File: src/rtl/reg_wb_if.sv
// -----------------------------------------------------------------------------
// reg_wb_if
//   Bundles the writeback handshakes, the issue/hazard-check signals and the
//   register bank write outputs of reg_wb_arbiter.
//   master : upstream side (drives requests, issue and source indices)
//   slave  : arbiter side (drives READYs, busy flags, bank write, PENDING)
//   Signals:
//     a_valid/a_ready/a_reg/a_data   ALU writeback request and grant
//     b_valid/b_ready/b_reg/b_data   load writeback request and grant
//     issue_en/issue_reg             destination of the issuing instruction
//     rs1/rs2, rs1_busy/rs2_busy     hazard lookup
//     reg_write/write_register/write_data  register bank write port
//     pending                        outstanding-write scoreboard
// -----------------------------------------------------------------------------
interface reg_wb_if #(
    parameter int DATA_W = 32,
    parameter int ADDR_W = 5
);
    localparam int NREG = 2 ** ADDR_W;

    logic              a_valid;
    logic              a_ready;
    logic [ADDR_W-1:0] a_reg;
    logic [DATA_W-1:0] a_data;

    logic              b_valid;
    logic              b_ready;
    logic [ADDR_W-1:0] b_reg;
    logic [DATA_W-1:0] b_data;

    logic              issue_en;
    logic [ADDR_W-1:0] issue_reg;
    logic [ADDR_W-1:0] rs1;
    logic [ADDR_W-1:0] rs2;
    logic              rs1_busy;
    logic              rs2_busy;

    logic              reg_write;
    logic [ADDR_W-1:0] write_register;
    logic [DATA_W-1:0] write_data;
    logic [NREG-1:0]   pending;

    modport master (
        output a_valid, a_reg, a_data,
        output b_valid, b_reg, b_data,
        output issue_en, issue_reg, rs1, rs2,
        input  a_ready, b_ready, rs1_busy, rs2_busy,
        input  reg_write, write_register, write_data, pending
    );

    modport slave (
        input  a_valid, a_reg, a_data,
        input  b_valid, b_reg, b_data,
        input  issue_en, issue_reg, rs1, rs2,
        output a_ready, b_ready, rs1_busy, rs2_busy,
        output reg_write, write_register, write_data, pending
    );
endinterface

File: src/rtl/reg_wb_arbiter.sv
// -----------------------------------------------------------------------------
// reg_wb_arbiter
//   Shares the single register bank write port between the ALU (A) and load
//   (B) writeback paths with round-robin arbitration, a one-cycle registered
//   write stage, and a pending-write scoreboard for RS1/RS2 hazard checks.
//   Ports:
//     i_clk    rising-edge clock
//     i_rst_n  asynchronous active-low reset
//     bus      reg_wb_if.slave: requests/grants, issue, hazard lookup,
//              bank write outputs and scoreboard
// -----------------------------------------------------------------------------
module reg_wb_arbiter #(
    parameter int DATA_W = 32,
    parameter int ADDR_W = 5
) (
    input  logic     i_clk,
    input  logic     i_rst_n,
    reg_wb_if.slave  bus
);
    localparam int NREG = 2 ** ADDR_W;

    // r_prio_b = 1 means B wins the next contended cycle
    logic              r_prio_b;
    logic              r_reg_write;
    logic [ADDR_W-1:0] r_write_reg;
    logic [DATA_W-1:0] r_write_data;
    logic [NREG-1:0]   r_pending;

    logic              w_grant_a;
    logic              w_grant_b;
    logic              w_accept;
    logic [ADDR_W-1:0] w_acc_reg;
    logic [DATA_W-1:0] w_acc_data;
    logic [NREG-1:0]   w_clr_mask;
    logic [NREG-1:0]   w_set_mask;
    logic [NREG-1:0]   w_pending_nxt;

    // A grant always implies the matching VALID, so grant == accept this edge
    assign w_grant_a = bus.a_valid & (~bus.b_valid | ~r_prio_b);
    assign w_grant_b = bus.b_valid & (~bus.a_valid |  r_prio_b);
    assign w_accept  = w_grant_a | w_grant_b;

    assign w_acc_reg  = w_grant_b ? bus.b_reg  : bus.a_reg;
    assign w_acc_data = w_grant_b ? bus.b_data : bus.a_data;

    // Set is applied after clear so a new producer issuing in the same cycle
    // as the old producer's writeback keeps the register marked busy.
    always_comb begin
        w_clr_mask = '0;
        w_set_mask = '0;
        if (w_accept) begin
            w_clr_mask[w_acc_reg] = 1'b1;
        end
        if (bus.issue_en && (bus.issue_reg != '0)) begin
            w_set_mask[bus.issue_reg] = 1'b1;
        end
    end

    assign w_pending_nxt = (r_pending & ~w_clr_mask) | w_set_mask;

    always_ff @(posedge i_clk or negedge i_rst_n) begin
        if (!i_rst_n) begin
            r_prio_b     <= 1'b0;
            r_reg_write  <= 1'b0;
            r_write_reg  <= '0;
            r_write_data <= '0;
            r_pending    <= '0;
        end else begin
            if (w_accept) begin
                r_prio_b     <= w_grant_a;
                r_write_reg  <= w_acc_reg;
                r_write_data <= w_acc_data;
            end
            // r0 is hardwired zero: the accept still happens, the bank write does not
            r_reg_write <= w_accept && (w_acc_reg != '0);
            r_pending   <= w_pending_nxt;
        end
    end

    assign bus.a_ready        = w_grant_a;
    assign bus.b_ready        = w_grant_b;
    assign bus.rs1_busy       = r_pending[bus.rs1] & (bus.rs1 != '0);
    assign bus.rs2_busy       = r_pending[bus.rs2] & (bus.rs2 != '0);
    assign bus.reg_write      = r_reg_write;
    assign bus.write_register = r_write_reg;
    assign bus.write_data     = r_write_data;
    assign bus.pending        = r_pending;
endmodule
File: src/flat_wrapper.sv
// flat-port wrapper written by rule: the top's interface ports become plain ports
module reg_wb_arbiter_flat 
#(
    parameter int DATA_W = 32,
    parameter int ADDR_W = 5
)
  (i_clk, i_rst_n, bus_a_valid, bus_a_reg, bus_a_data, bus_b_valid, bus_b_reg, bus_b_data, bus_issue_en, bus_issue_reg, bus_rs1, bus_rs2, bus_a_ready, bus_b_ready, bus_rs1_busy, bus_rs2_busy, bus_reg_write, bus_write_register, bus_write_data, bus_pending);
  reg_wb_if #(.DATA_W(DATA_W), .ADDR_W(ADDR_W)) bus_i ();
  input  logic i_clk;
  input  logic i_rst_n;
  input wire logic [$bits(bus_i.a_valid)-1:0] bus_a_valid;
  input wire logic [$bits(bus_i.a_reg)-1:0] bus_a_reg;
  input wire logic [$bits(bus_i.a_data)-1:0] bus_a_data;
  input wire logic [$bits(bus_i.b_valid)-1:0] bus_b_valid;
  input wire logic [$bits(bus_i.b_reg)-1:0] bus_b_reg;
  input wire logic [$bits(bus_i.b_data)-1:0] bus_b_data;
  input wire logic [$bits(bus_i.issue_en)-1:0] bus_issue_en;
  input wire logic [$bits(bus_i.issue_reg)-1:0] bus_issue_reg;
  input wire logic [$bits(bus_i.rs1)-1:0] bus_rs1;
  input wire logic [$bits(bus_i.rs2)-1:0] bus_rs2;
  output wire logic [$bits(bus_i.a_ready)-1:0] bus_a_ready;
  output wire logic [$bits(bus_i.b_ready)-1:0] bus_b_ready;
  output wire logic [$bits(bus_i.rs1_busy)-1:0] bus_rs1_busy;
  output wire logic [$bits(bus_i.rs2_busy)-1:0] bus_rs2_busy;
  output wire logic [$bits(bus_i.reg_write)-1:0] bus_reg_write;
  output wire logic [$bits(bus_i.write_register)-1:0] bus_write_register;
  output wire logic [$bits(bus_i.write_data)-1:0] bus_write_data;
  output wire logic [$bits(bus_i.pending)-1:0] bus_pending;
  assign bus_i.a_valid = bus_a_valid;
  assign bus_i.a_reg = bus_a_reg;
  assign bus_i.a_data = bus_a_data;
  assign bus_i.b_valid = bus_b_valid;
  assign bus_i.b_reg = bus_b_reg;
  assign bus_i.b_data = bus_b_data;
  assign bus_i.issue_en = bus_issue_en;
  assign bus_i.issue_reg = bus_issue_reg;
  assign bus_i.rs1 = bus_rs1;
  assign bus_i.rs2 = bus_rs2;
  assign bus_a_ready = bus_i.a_ready;
  assign bus_b_ready = bus_i.b_ready;
  assign bus_rs1_busy = bus_i.rs1_busy;
  assign bus_rs2_busy = bus_i.rs2_busy;
  assign bus_reg_write = bus_i.reg_write;
  assign bus_write_register = bus_i.write_register;
  assign bus_write_data = bus_i.write_data;
  assign bus_pending = bus_i.pending;
  reg_wb_arbiter #(.DATA_W(DATA_W), .ADDR_W(ADDR_W)) u_core (.i_clk(i_clk), .i_rst_n(i_rst_n), .bus(bus_i));
endmodule
File: config.mk
export PLATFORM = ihp-sg13g2
export DESIGN_NAME = reg_wb_arbiter_flat
export DESIGN_NICKNAME = d
export VERILOG_FILES = /design/src/rtl/reg_wb_if.sv /design/src/rtl/reg_wb_arbiter.sv /design/src/flat_wrapper.sv
export SDC_FILE = /design/constraint.sdc
export NUM_CORES = 1
export LEC_CHECK = 0
export ABC_AREA = 1
export BUFFER_PORTS_ARGS = -buffer_cell sg13g2_buf_2
export CAP_MARGIN = 5
export CELL_PAD_IN_SITES_DETAIL_PLACEMENT = 0
export CELL_PAD_IN_SITES_GLOBAL_PLACEMENT = 1
export CORE_MARGIN = 20
export CORE_UTILIZATION = 38
export DETAILED_ROUTE_END_ITERATION = 16
export MAX_ROUTING_LAYER = Metal4
export PLACE_DENSITY = 0.86
export SYNTH_ARGS = -nofsm -noshare
export SYNTH_HDL_FRONTEND = slang
export SYNTH_SLANG_ARGS = --single-unit
File: constraint.sdc
create_clock -name i_clk -period 1.4 [get_ports i_clk]
set_clock_uncertainty 0.15 [all_clocks]
set_input_delay 0.28 -clock i_clk [delete_from_list [all_inputs] [get_ports i_clk]]
set_output_delay 0.28 -clock i_clk [all_outputs]
set_load 0.03 [all_outputs]
==> results of run 1 <==
registers in the layout (all words and copies together), names as in the netlist:
register                   count
u_core.bus.write_data         32
u_core.bus.pending            32
u_core.bus.write_register      5
u_core.r_prio_b                1
u_core.bus.reg_write           1
kinds of logic after synthesis:
kind of cell           share of synthesized area [%]
AND/OR/NAND/NOR                                 35.7
AO/OA/AOI/OAI                                   11.5
buffers and inverters                           7.89
flip-flops                                      44.9
metal layers:
| metal | share of wire (%) | track usage (%) | vias up |
|---|---|---|---|
| Metal5 | 0 | - | - |
| Metal4 | 4.0 | 0.283 | 0 |
| Metal3 | 47 | 14.8 | 126 |
| Metal2 | 49 | 21.0 | 2175 |
| Metal1 | - | - | 2538 |
final cells by class:
class                   instances  area share [%]
repair buffers                272            23.2
inverters                      62            3.39
clock inverters                 9           0.446
flip-flops and latches         71            32.1
multi-input cells             452            34.1
clock buffers                  17            6.82
power groups by stage:
stage	Combinational (W)	Clock [W]	Sequential, W
3_3_place_gp	0.00158	0	0.00347
2_1_floorplan	0.000557	0	0.00377
6_report	0.00175	0.00242	0.00349
4_1_cts	0.00170	0.00246	0.00350
5_1_grt	0.00191	0.00256	0.00353
3_5_place_dp	0.00161	0	0.00348
critical path: stages (launching register included):
cell and delay (ns):
dfrbpq_2 0.20, inv_1 0.06, nand2_1 0.04, nand3_1 0.11, nand3_1 0.07, nand2_1 0.05, nand2_1 0.04, nand2_1 0.06
nand2_2 0.05, buf_8 0.08
synth_stat cells, drive strengths merged:
| library cell | number | area [um2] |
|---|---|---|
| o21ai | 48 | 435 |
| and2 | 1 | 9.07 |
| nor2 | 73 | 573 |
| a21oi | 50 | 459 |
| nor4 | 1 | 10.9 |
| buf | 30 | 267 |
| nand3b | 1 | 12.7 |
| and3 | 1 | 12.7 |
| inv | 62 | 345 |
| nand2 | 222 | 1630 |
| nand2b | 6 | 54.4 |
| nand4 | 11 | 120 |
| dfrbpq | 71 | 3480 |
| nor3 | 3 | 27.2 |
| nand3 | 32 | 290 |
| nor2b | 3 | 27.2 |
worst max-delay path by stage:
stage,start,end
2_1_floorplan,bus_rs1[1],bus_rs1_busy
3_3_place_gp,bus_rs2[2],bus_rs2_busy
3_5_place_dp,bus_rs1[1],bus_rs1_busy
4_1_cts,u_core.bus.pending[10],bus_rs1_busy
5_1_grt,u_core.bus.pending[16],bus_rs1_busy
6_report,u_core.bus.pending[5],bus_rs2_busy
through the flow:
step	std cells	TNS (ns)	hold WS [ns]
floorplan	615	0	0.138
detailed placement	835	-2.78	0.131
finish	883	-0.161	0.0548
global route	883	-0.783	0.0367
CTS	870	-0.287	0.0341
global placement	835	-1.25	0.128
repair_timing:
| action | 4_1_cts | 5_1_grt |
|---|---|---|
| endpoints found under the hold margin | 0 | 0 |
| pin swaps | 13 | 15 |
| setup endpoints to repair | 3 | 11 |
| setup buffers | 9 | 13 |
| resized for setup | 52 | 31 |
==> results.py, run 1 <==
metrics = {
    "status": {
        "status": "finished with violations",
        "failed_checks": "max-fanout violations, negative setup slack",
    },
    "sta": {
        "fin_crit_ns": 1.48,
        "layout_setup_ws_ns": -0.0817,
        "fmax_mhz": 675,
        "period_share_pct": 106,
        "final-max-slew-violation-count": 0,
        "hold_viol_final": 0,
        "worst_slew_pin_slew_ns": 0.401,
        "rsz0062_at_grt": "true",
        "setup_viol": 2,
        "drv_fanout": 1,
        "slew_headroom_pct": 84.0,
    },
    "placement": {
        "dp_hpwl_um": 18100,
        "postPlaceCellArea_mm2": 0.00972,
        "routabilityCongestion": 0.752,
        "io_buffers": 167,
        "place_ws_ns": -0.136,
    },
    "critical_path": {
        "r2r_setup_slack_ns": 0.03,
        "cp-end-kind": "primary output",
        "cp-start-kind": "flop",
        "rr_worst_depth": 12,
        "r2r_start": "u_core.r_prio_b",
        "crit_arrival_ns": 1.05,
        "criticalPathCategory": "reg -> out",
        "r2r_end": "u_core.bus.pending[3]",
        "worstPathRequired_ns": 0.97,
        "cp_max_fo": 3,
    },
    "die": {
        "initial_core_util_pct": 38.9,
        "n_tap_cell": 0,
        "placementRows": 37,
        "die_h_um": 183,
        "die_area_mm2": 0.0334,
        "fp.dieW_um": 183,
        "core_mm2": 0.0199,
        "io-pin-count": 168,
    },
    "global_route": {
        "antenna_found_initial": 0,
        "grt_pass1_vias": 4939,
        "grt_overflow": 0,
        "grt_max_degree": 17,
        "grtUsageTotal_pct": 12.3,
        "grt_first_pass_wirelength_um": 33000,
    },
    "routing": {
        "drt_pass1_iterations": 4,
        "wl_metal3_um": 10300,
        "metal2_length_um": 10800,
        "drtIter0Drc": 213,
        "antenna_left": 0,
        "via_count": 4839,
        "via_per_inst": 5.48,
        "wirelength_um": 22000,
        "drcViolationCount": 0,
        "dr_wl_metal4_um": 871,
        "wl_per_cell_um": 24.9,
    },
    "hold_path": {
        "hold_path_end": "u_core.bus.write_data[9]",
        "min_from": "bus_a_data[9]",
        "hold_path.class": "in -> reg",
        "min_path_cells": 3,
    },
    "clocking": {
        "clkTransAtPathRegs_ns": 0.03,
        "cts_root_buffer": "buf_8",
        "holdBufCountCts": 0,
        "h-tree-depth": 4,
        "insertion_delay_ns": 0.29,
        "cts_inserted_buffers": 17,
        "cts_tree": "done",
        "clk_path_buf_depth": 2,
        "clock-sinks": 71,
    },
    "run": {
        "max-cap-violations": 0,
    },
    "synthesis": {
        "ys_seq_area_share_pct": 44.9,
        "synth.yosys.warnings": 1,
        "synth_seq_cells": 71,
        "netlist-cell-type-count": 24,
        "synth_area_per_cell_um2": 12.6,
        "synth_cells": 615,
        "syn_area_mm2": 0.00775,
        "synth_nets": 709,
    },
    "final_layout": {
        "nFillCells": 1150,
        "regArea_mm2": 0.00353,
        "multi_input_area_mm2": 0.00374,
        "layout_common_cells": "nand2_1, buf_2, buf_1",
        "syn_to_final_growth_pct": 41.7,
        "antennaDiodeCount": 0,
        "fin_area_mm2": 0.0110,
        "final_core_util_pct": 55.1,
        "fin_nets": 970,
        "final_common_cell": "nand2_1",
        "drive_above_1_share_pct": 33.5,
    },
    "pwr": {
        "p_comb_share_pct": 22.8,
        "p_total_w": 0.00767,
        "clkPwrFrac_pct": 31.6,
        "peakVddDrop_mv": 36.5,
        "p_int_w": 0.00567,
        "power_switching_w": 0.00200,
        "power_density_mw_per_mm2": 698,
        "leakagePower_nw": 634,
        "swShare_pct": 26.0,
        "seqPwrFrac_pct": 45.6,
    },
}
Power figures use the tool's default switching activity.
==> run 2, diff against run 1 <==
--- a/config.mk
+++ b/config.mk
@@ -15,6 +15,7 @@
 export DETAILED_ROUTE_END_ITERATION = 16
 export MAX_ROUTING_LAYER = Metal4
 export PLACE_DENSITY = 0.86
+export SETUP_SLACK_MARGIN = 0.15
 export SYNTH_ARGS = -nofsm -noshare
 export SYNTH_HDL_FRONTEND = slang
 export SYNTH_SLANG_ARGS = --single-unit
==> results.py, run 2 (synthesis gave the netlist of run 1 again) <==
metrics = {
    "global_route": {
        "grt_overflow": 0,
        "grt-busiest-layer": "Metal2",
        "grt_util_metal2_pct": 22.5,
        "grtUsageTotal_pct": 12.5,
        "grt_pass1_vias": 5082,
        "grt_first_pass_wirelength_um": 33900,
        "antenna_found_initial": 0,
        "grtUsagemetal3_pct": 14.4,
        "grt_max_degree": 17,
        "grtUsagemetal4_pct": 0.121,
    },
    "final_layout": {
        "final_common_cell": "buf_2",
        "stdcell_count": 910,
        "multi_input_area_mm2": 0.00392,
        "antennaDiodeCount": 0,
        "final_core_util_pct": 57.4,
        "drive_above_1_share_pct": 38.5,
        "fin_nets": 997,
        "nFillCells": 1124,
        "layout_common_cells": "buf_2, nand2_1, buf_1",
        "fin_area_mm2": 0.0114,
        "regArea_mm2": 0.00353,
        "syn_to_final_growth_pct": 47.7,
    },
    "die": {
        "n_tap_cell": 0,
        "fp.dieW_um": 183,
        "io-pin-count": 168,
        "die_h_um": 183,
        "placementRows": 37,
        "initial_core_util_pct": 38.9,
        "die_area_mm2": 0.0334,
        "core_mm2": 0.0199,
    },
    "clocking": {
        "h-tree-depth": 4,
        "clkTransAtPathRegs_ns": 0.03,
        "clock-sinks": 71,
        "clk_path_buf_depth": 2,
        "cts_inserted_buffers": 17,
        "cts_root_buffer": "buf_8",
        "insertion_delay_ns": 0.29,
        "holdBufCountCts": 0,
        "cts_tree": "done",
    },
    "sta": {
        "period_share_pct": 107,
        "setup_viol": 2,
        "worst_slew_pin_slew_ns": 0.351,
        "fin_crit_ns": 1.49,
        "fmax_mhz": 670,
        "layout_setup_ws_ns": -0.0923,
        "rsz0062_at_grt": "true",
        "drv_fanout": 1,
        "hold_viol_final": 0,
        "slew_headroom_pct": 86.0,
        "final-max-slew-violation-count": 0,
    },
    "pwr": {
        "peakVddDrop_mv": 18.4,
        "power_density_mw_per_mm2": 682,
        "leakagePower_nw": 614,
    },
    "critical_path": {
        "cp-start-kind": "primary input",
        "criticalPathCategory": "in -> out",
        "cp_cell_sequence": "buf_2 > buf_1 > nor2b_1 > nand2_1 > nand3_1 > nand3_1 > nand2_1 > nand2_2 > nand2_2 > buf_8",
        "cpPeakStageDelay_ns": 0.12,
        "crit_arrival_ns": 1.06,
        "cp_max_fo": 5,
        "worstPathRequired_ns": 0.97,
        "crit_slowest_cell": "buf_1",
        "cp-end-kind": "primary output",
    },
    "routing": {
        "antenna_left": 0,
        "wirelength_um": 22600,
        "drcViolationCount": 0,
        "dr_wl_metal4_um": 846,
        "via_per_inst": 5.34,
        "metal2_length_um": 11800,
        "drtIter0Drc": 260,
        "via_count": 4858,
        "wl_metal3_um": 9950,
        "wl_per_cell_um": 24.9,
        "drt_pass1_iterations": 4,
    },
    "hold_path": {
        "hold_path.class": "in -> reg",
    },
    "placement": {
        "dp_hpwl_um": 18200,
        "dp.cells": 832,
        "postPlaceCellArea_mm2": 0.00972,
        "io_buffers": 167,
        "routabilityCongestion": 0.775,
    },
    "status": {
        "failed_checks": "max-fanout violations, negative setup slack",
        "status": "finished with violations",
    },
    "run": {
        "max-cap-violations": 0,
    },
}
[run 2: final timing paths]
kind / start / end / slack, ns / cells after the start
max reg2reg: u_core.r_prio_b / u_core.bus.pending[15] / 0.04 / 10
max: bus_rs2[2] / bus_rs2_busy / -0.09 / 10
min reg2reg: u_core.bus.write_data[16] / u_core.bus.write_data[16] / 0.14 / 2
max in group asynchronous: i_rst_n / u_core.bus.write_data[1] / 0.62 / 3
min in group asynchronous: i_rst_n / u_core.bus.write_data[21] / 0.09 / 1
min: bus_a_data[23] / u_core.bus.write_data[23] / 0.05 / 3
[run 2: layer usage]
metal | share of wire, % | vias up
Metal5 | 0 | -
Metal4 | 3.7 | 0
Metal1 | - | 2579
Metal2 | 52 | 2146
Metal3 | 44 | 133
[run 2: worst max-delay path, delay by kind of cell]
kind	cells	cell delay, ns
buffers and inverters	3	0.29
and+or+nand+nor	7	0.49
[run 2: through the flow]
step	setup TNS (ns)	hold WS, ns	setup WS, ns	power, W
global route	-0.566	0.0428	-0.177	0.00813
global placement	-2.05	0.128	-0.0773	0.00505
CTS	-0.193	0.0394	-0.0985	0.00771
finish	-0.156	0.0542	-0.0923	0.00781
detailed placement	-3.03	0.131	-0.120	0.00508
floorplan	0	0.138	0.0791	0.00433
[run 2: cell type report]
cell class                 instances  share of cell area [%]
multi-input combinational        452                    34.3
clock inverter                     9                   0.428
sequential                        71                    30.8
timing repair buffer             299                    24.7
clock buffer                      17                    6.55
inverter                          62                    3.30
[run 2: power by group]
group          switching [W]  internal (W)
clock               0.000684       0.00173
sequential          0.000201       0.00328
combinational        0.00116      0.000750
[run 2: repair_timing]
| item | 4_1_cts | 5_1_grt |
|---|---|---|
| setup buffers | 37 | 15 |
| endpoints found under the hold margin | 0 | 0 |
| endpoints found under the setup margin | 44 | 62 |
| resized for setup | 66 | 68 |
| pin swaps | 51 | 39 |
==> run 3, diff against run 2 <==
--- a/config.mk
+++ b/config.mk
@@ -11,10 +11,11 @@
 export CELL_PAD_IN_SITES_DETAIL_PLACEMENT = 0
 export CELL_PAD_IN_SITES_GLOBAL_PLACEMENT = 1
 export CORE_MARGIN = 20
-export CORE_UTILIZATION = 38
+export CORE_UTILIZATION = 39
+export CTS_BUF_LIST = sg13g2_buf_4
 export DETAILED_ROUTE_END_ITERATION = 16
 export MAX_ROUTING_LAYER = Metal4
-export PLACE_DENSITY = 0.86
+export PLACE_DENSITY = 0.88
 export SETUP_SLACK_MARGIN = 0.15
 export SYNTH_ARGS = -nofsm -noshare
 export SYNTH_HDL_FRONTEND = slang
==> results.py, run 3 (synthesis gave the netlist of run 1 again) <==
metrics = {
    "placement": {
        "dp_hpwl_um": 18100,
        "place_ws_ns": -0.115,
        "io_buffers": 167,
        "routabilityCongestion": 0.759,
    },
    "sta": {
        "period_share_pct": 106,
        "fin_crit_ns": 1.48,
        "final-max-slew-violation-count": 0,
        "tns_ns": -0.719,
        "drv_fanout": 1,
        "hold_viol_final": 0,
        "rsz0062_at_grt": "true",
        "whs_ns": 0.0527,
        "slew_headroom_pct": 84.6,
        "worst_slew_pin_slew_ns": 0.386,
        "setup_viol": 25,
        "layout_setup_ws_ns": -0.0822,
        "fmax_mhz": 675,
    },
    "global_route": {
        "antenna_found_initial": 0,
        "grt_first_pass_wirelength_um": 33700,
        "grtUsageTotal_pct": 12.7,
        "grt_overflow": 0,
        "grtUsagemetal3_pct": 13.9,
        "grt_pass1_vias": 4931,
        "grt_max_degree": 17,
        "grt-busiest-layer": "Metal2",
        "grt_util_metal2_pct": 23.2,
        "grtUsagemetal4_pct": 0.547,
    },
    "critical_path": {
        "r2r_setup_slack_ns": -0.07,
        "cp_max_fo": 4,
        "rr_worst_depth": 15,
        "r2r_end": "u_core.r_prio_b",
        "cp-start-kind": "flop",
        "cp-end-kind": "primary output",
        "criticalPathCategory": "reg -> out",
        "worstPathRequired_ns": 0.97,
        "r2r_start": "u_core.r_prio_b",
        "crit_arrival_ns": 1.05,
    },
    "clocking": {
        "holdBufCountCts": 0,
        "clock-sinks": 71,
        "insertion_delay_ns": 0.28,
        "clkTransAtPathRegs_ns": 0.04,
        "cts_inserted_buffers": 17,
        "h-tree-depth": 4,
        "clk_path_buf_depth": 2,
        "cts_tree": "done",
        "cts_root_buffer": "buf_4",
    },
    "hold_path": {
        "hold_path_end": "u_core.bus.write_data[7]",
        "hold_path.class": "in -> reg",
        "min_path_cells": 3,
        "min_from": "bus_b_data[7]",
    },
    "die": {
        "die_h_um": 181,
        "core_mm2": 0.0191,
        "initial_core_util_pct": 40.5,
        "placementRows": 36,
        "die_area_mm2": 0.0327,
        "io-pin-count": 168,
        "fp.dieW_um": 181,
        "n_tap_cell": 0,
    },
    "final_layout": {
        "fin_nets": 997,
        "antennaDiodeCount": 0,
        "drive_above_1_share_pct": 40.3,
        "layout_common_cells": "buf_2, nand2_1, buf_1",
        "final_common_cell": "buf_2",
        "multi_input_area_mm2": 0.00400,
        "syn_to_final_growth_pct": 45.0,
        "regArea_mm2": 0.00353,
        "final_core_util_pct": 58.7,
        "nFillCells": 1081,
    },
    "status": {
        "failed_checks": "max-fanout violations, negative setup slack",
        "status": "finished with violations",
    },
    "routing": {
        "wl_per_cell_um": 25.1,
        "via_count": 4920,
        "drt_pass1_iterations": 4,
        "via_per_inst": 5.41,
        "antenna_left": 0,
        "drcViolationCount": 0,
        "wirelength_um": 22800,
        "drtIter0Drc": 305,
    },
    "pwr": {
        "leakagePower_nw": 570,
        "p_total_w": 0.00635,
        "power_density_mw_per_mm2": 565,
        "peakVddDrop_mv": 14.0,
    },
    "run": {
        "max-cap-violations": 0,
    },
}
run 3: cell types whose count changed in the layout (fill, tap and decap cells not counted), moves of 3 or more:
cell / before / now
buf_1: 95 / 90
a21oi_2: 6 / 19
inv_2: 15 / 12
buf_16: 17 / 6
buf_2: 183 / 180
buf_4: 5 / 24
a21oi_1: 44 / 31
inv_1: 55 / 58
run 3: power breakdown:
group / switching, W / internal, W
clock network: 0.000480 / 0.000461
logic: 0.00115 / 0.000773
registers: 0.000211 / 0.00327
total: 0.00184 / 0.00450
run 3: what timing repair did:
item,4_1_cts,5_1_grt
setup endpoints to repair,45,69
setup buffers,41,8
pin swaps,45,43
gates resized for setup,68,95
run 3: metal layers:
layer	vias to the layer above	wire [um]
Metal4	0	880
Metal2	2208	12400
Metal3	137	9500
Metal5	-	0
Metal1	2575	-
run 3: worst max-delay path by stage:
stage	from	to	slack [ns]	depth (start not counted)
floorplan	bus_b_valid	u_core.bus.pending[28]	0.08	11
global placement	bus_b_valid	u_core.bus.pending[2]	-0.09	11
detailed placement	bus_b_valid	u_core.bus.pending[26]	-0.12	11
CTS	u_core.bus.pending[5]	bus_rs1_busy	-0.11	9
global route	u_core.bus.pending[26]	bus_rs1_busy	-0.18	8
finish	u_core.bus.pending[10]	bus_rs1_busy	-0.08	11
run 3: stage by stage:
| stage | instance area [um2] | instances |
|---|---|---|
| 6_report | 11200 | 910 |
| 5_1_grt | 11200 | 910 |
| 4_1_cts | 10800 | 902 |
| 3_5_place_dp | 9790 | 835 |
| 3_3_place_gp | 9790 | 835 |
| 2_1_floorplan | 7830 | 615 |
run 3: layout make-up:
type | instances | area share (%)
Inverter | 62 | 3.31
Timing Repair Buffer | 299 | 27.0
Multi-Input combinational cell | 452 | 35.6
Clock buffer | 17 | 2.20
Clock inverter | 9 | 0.436
Sequential cell | 71 | 31.4
run 3: worst max-delay path, cell delays in order (launching register included):
cell and delay [ns]:
dfrbpq_2 0.21, nor2_2 0.07, nor2_2 0.03, nand2_1 0.04, nand2_2 0.05, nand2_2 0.04
nand2_2 0.05, nand2_1 0.04, nand2_1 0.06, nand2_2 0.04, nand2_2 0.05, buf_8 0.09
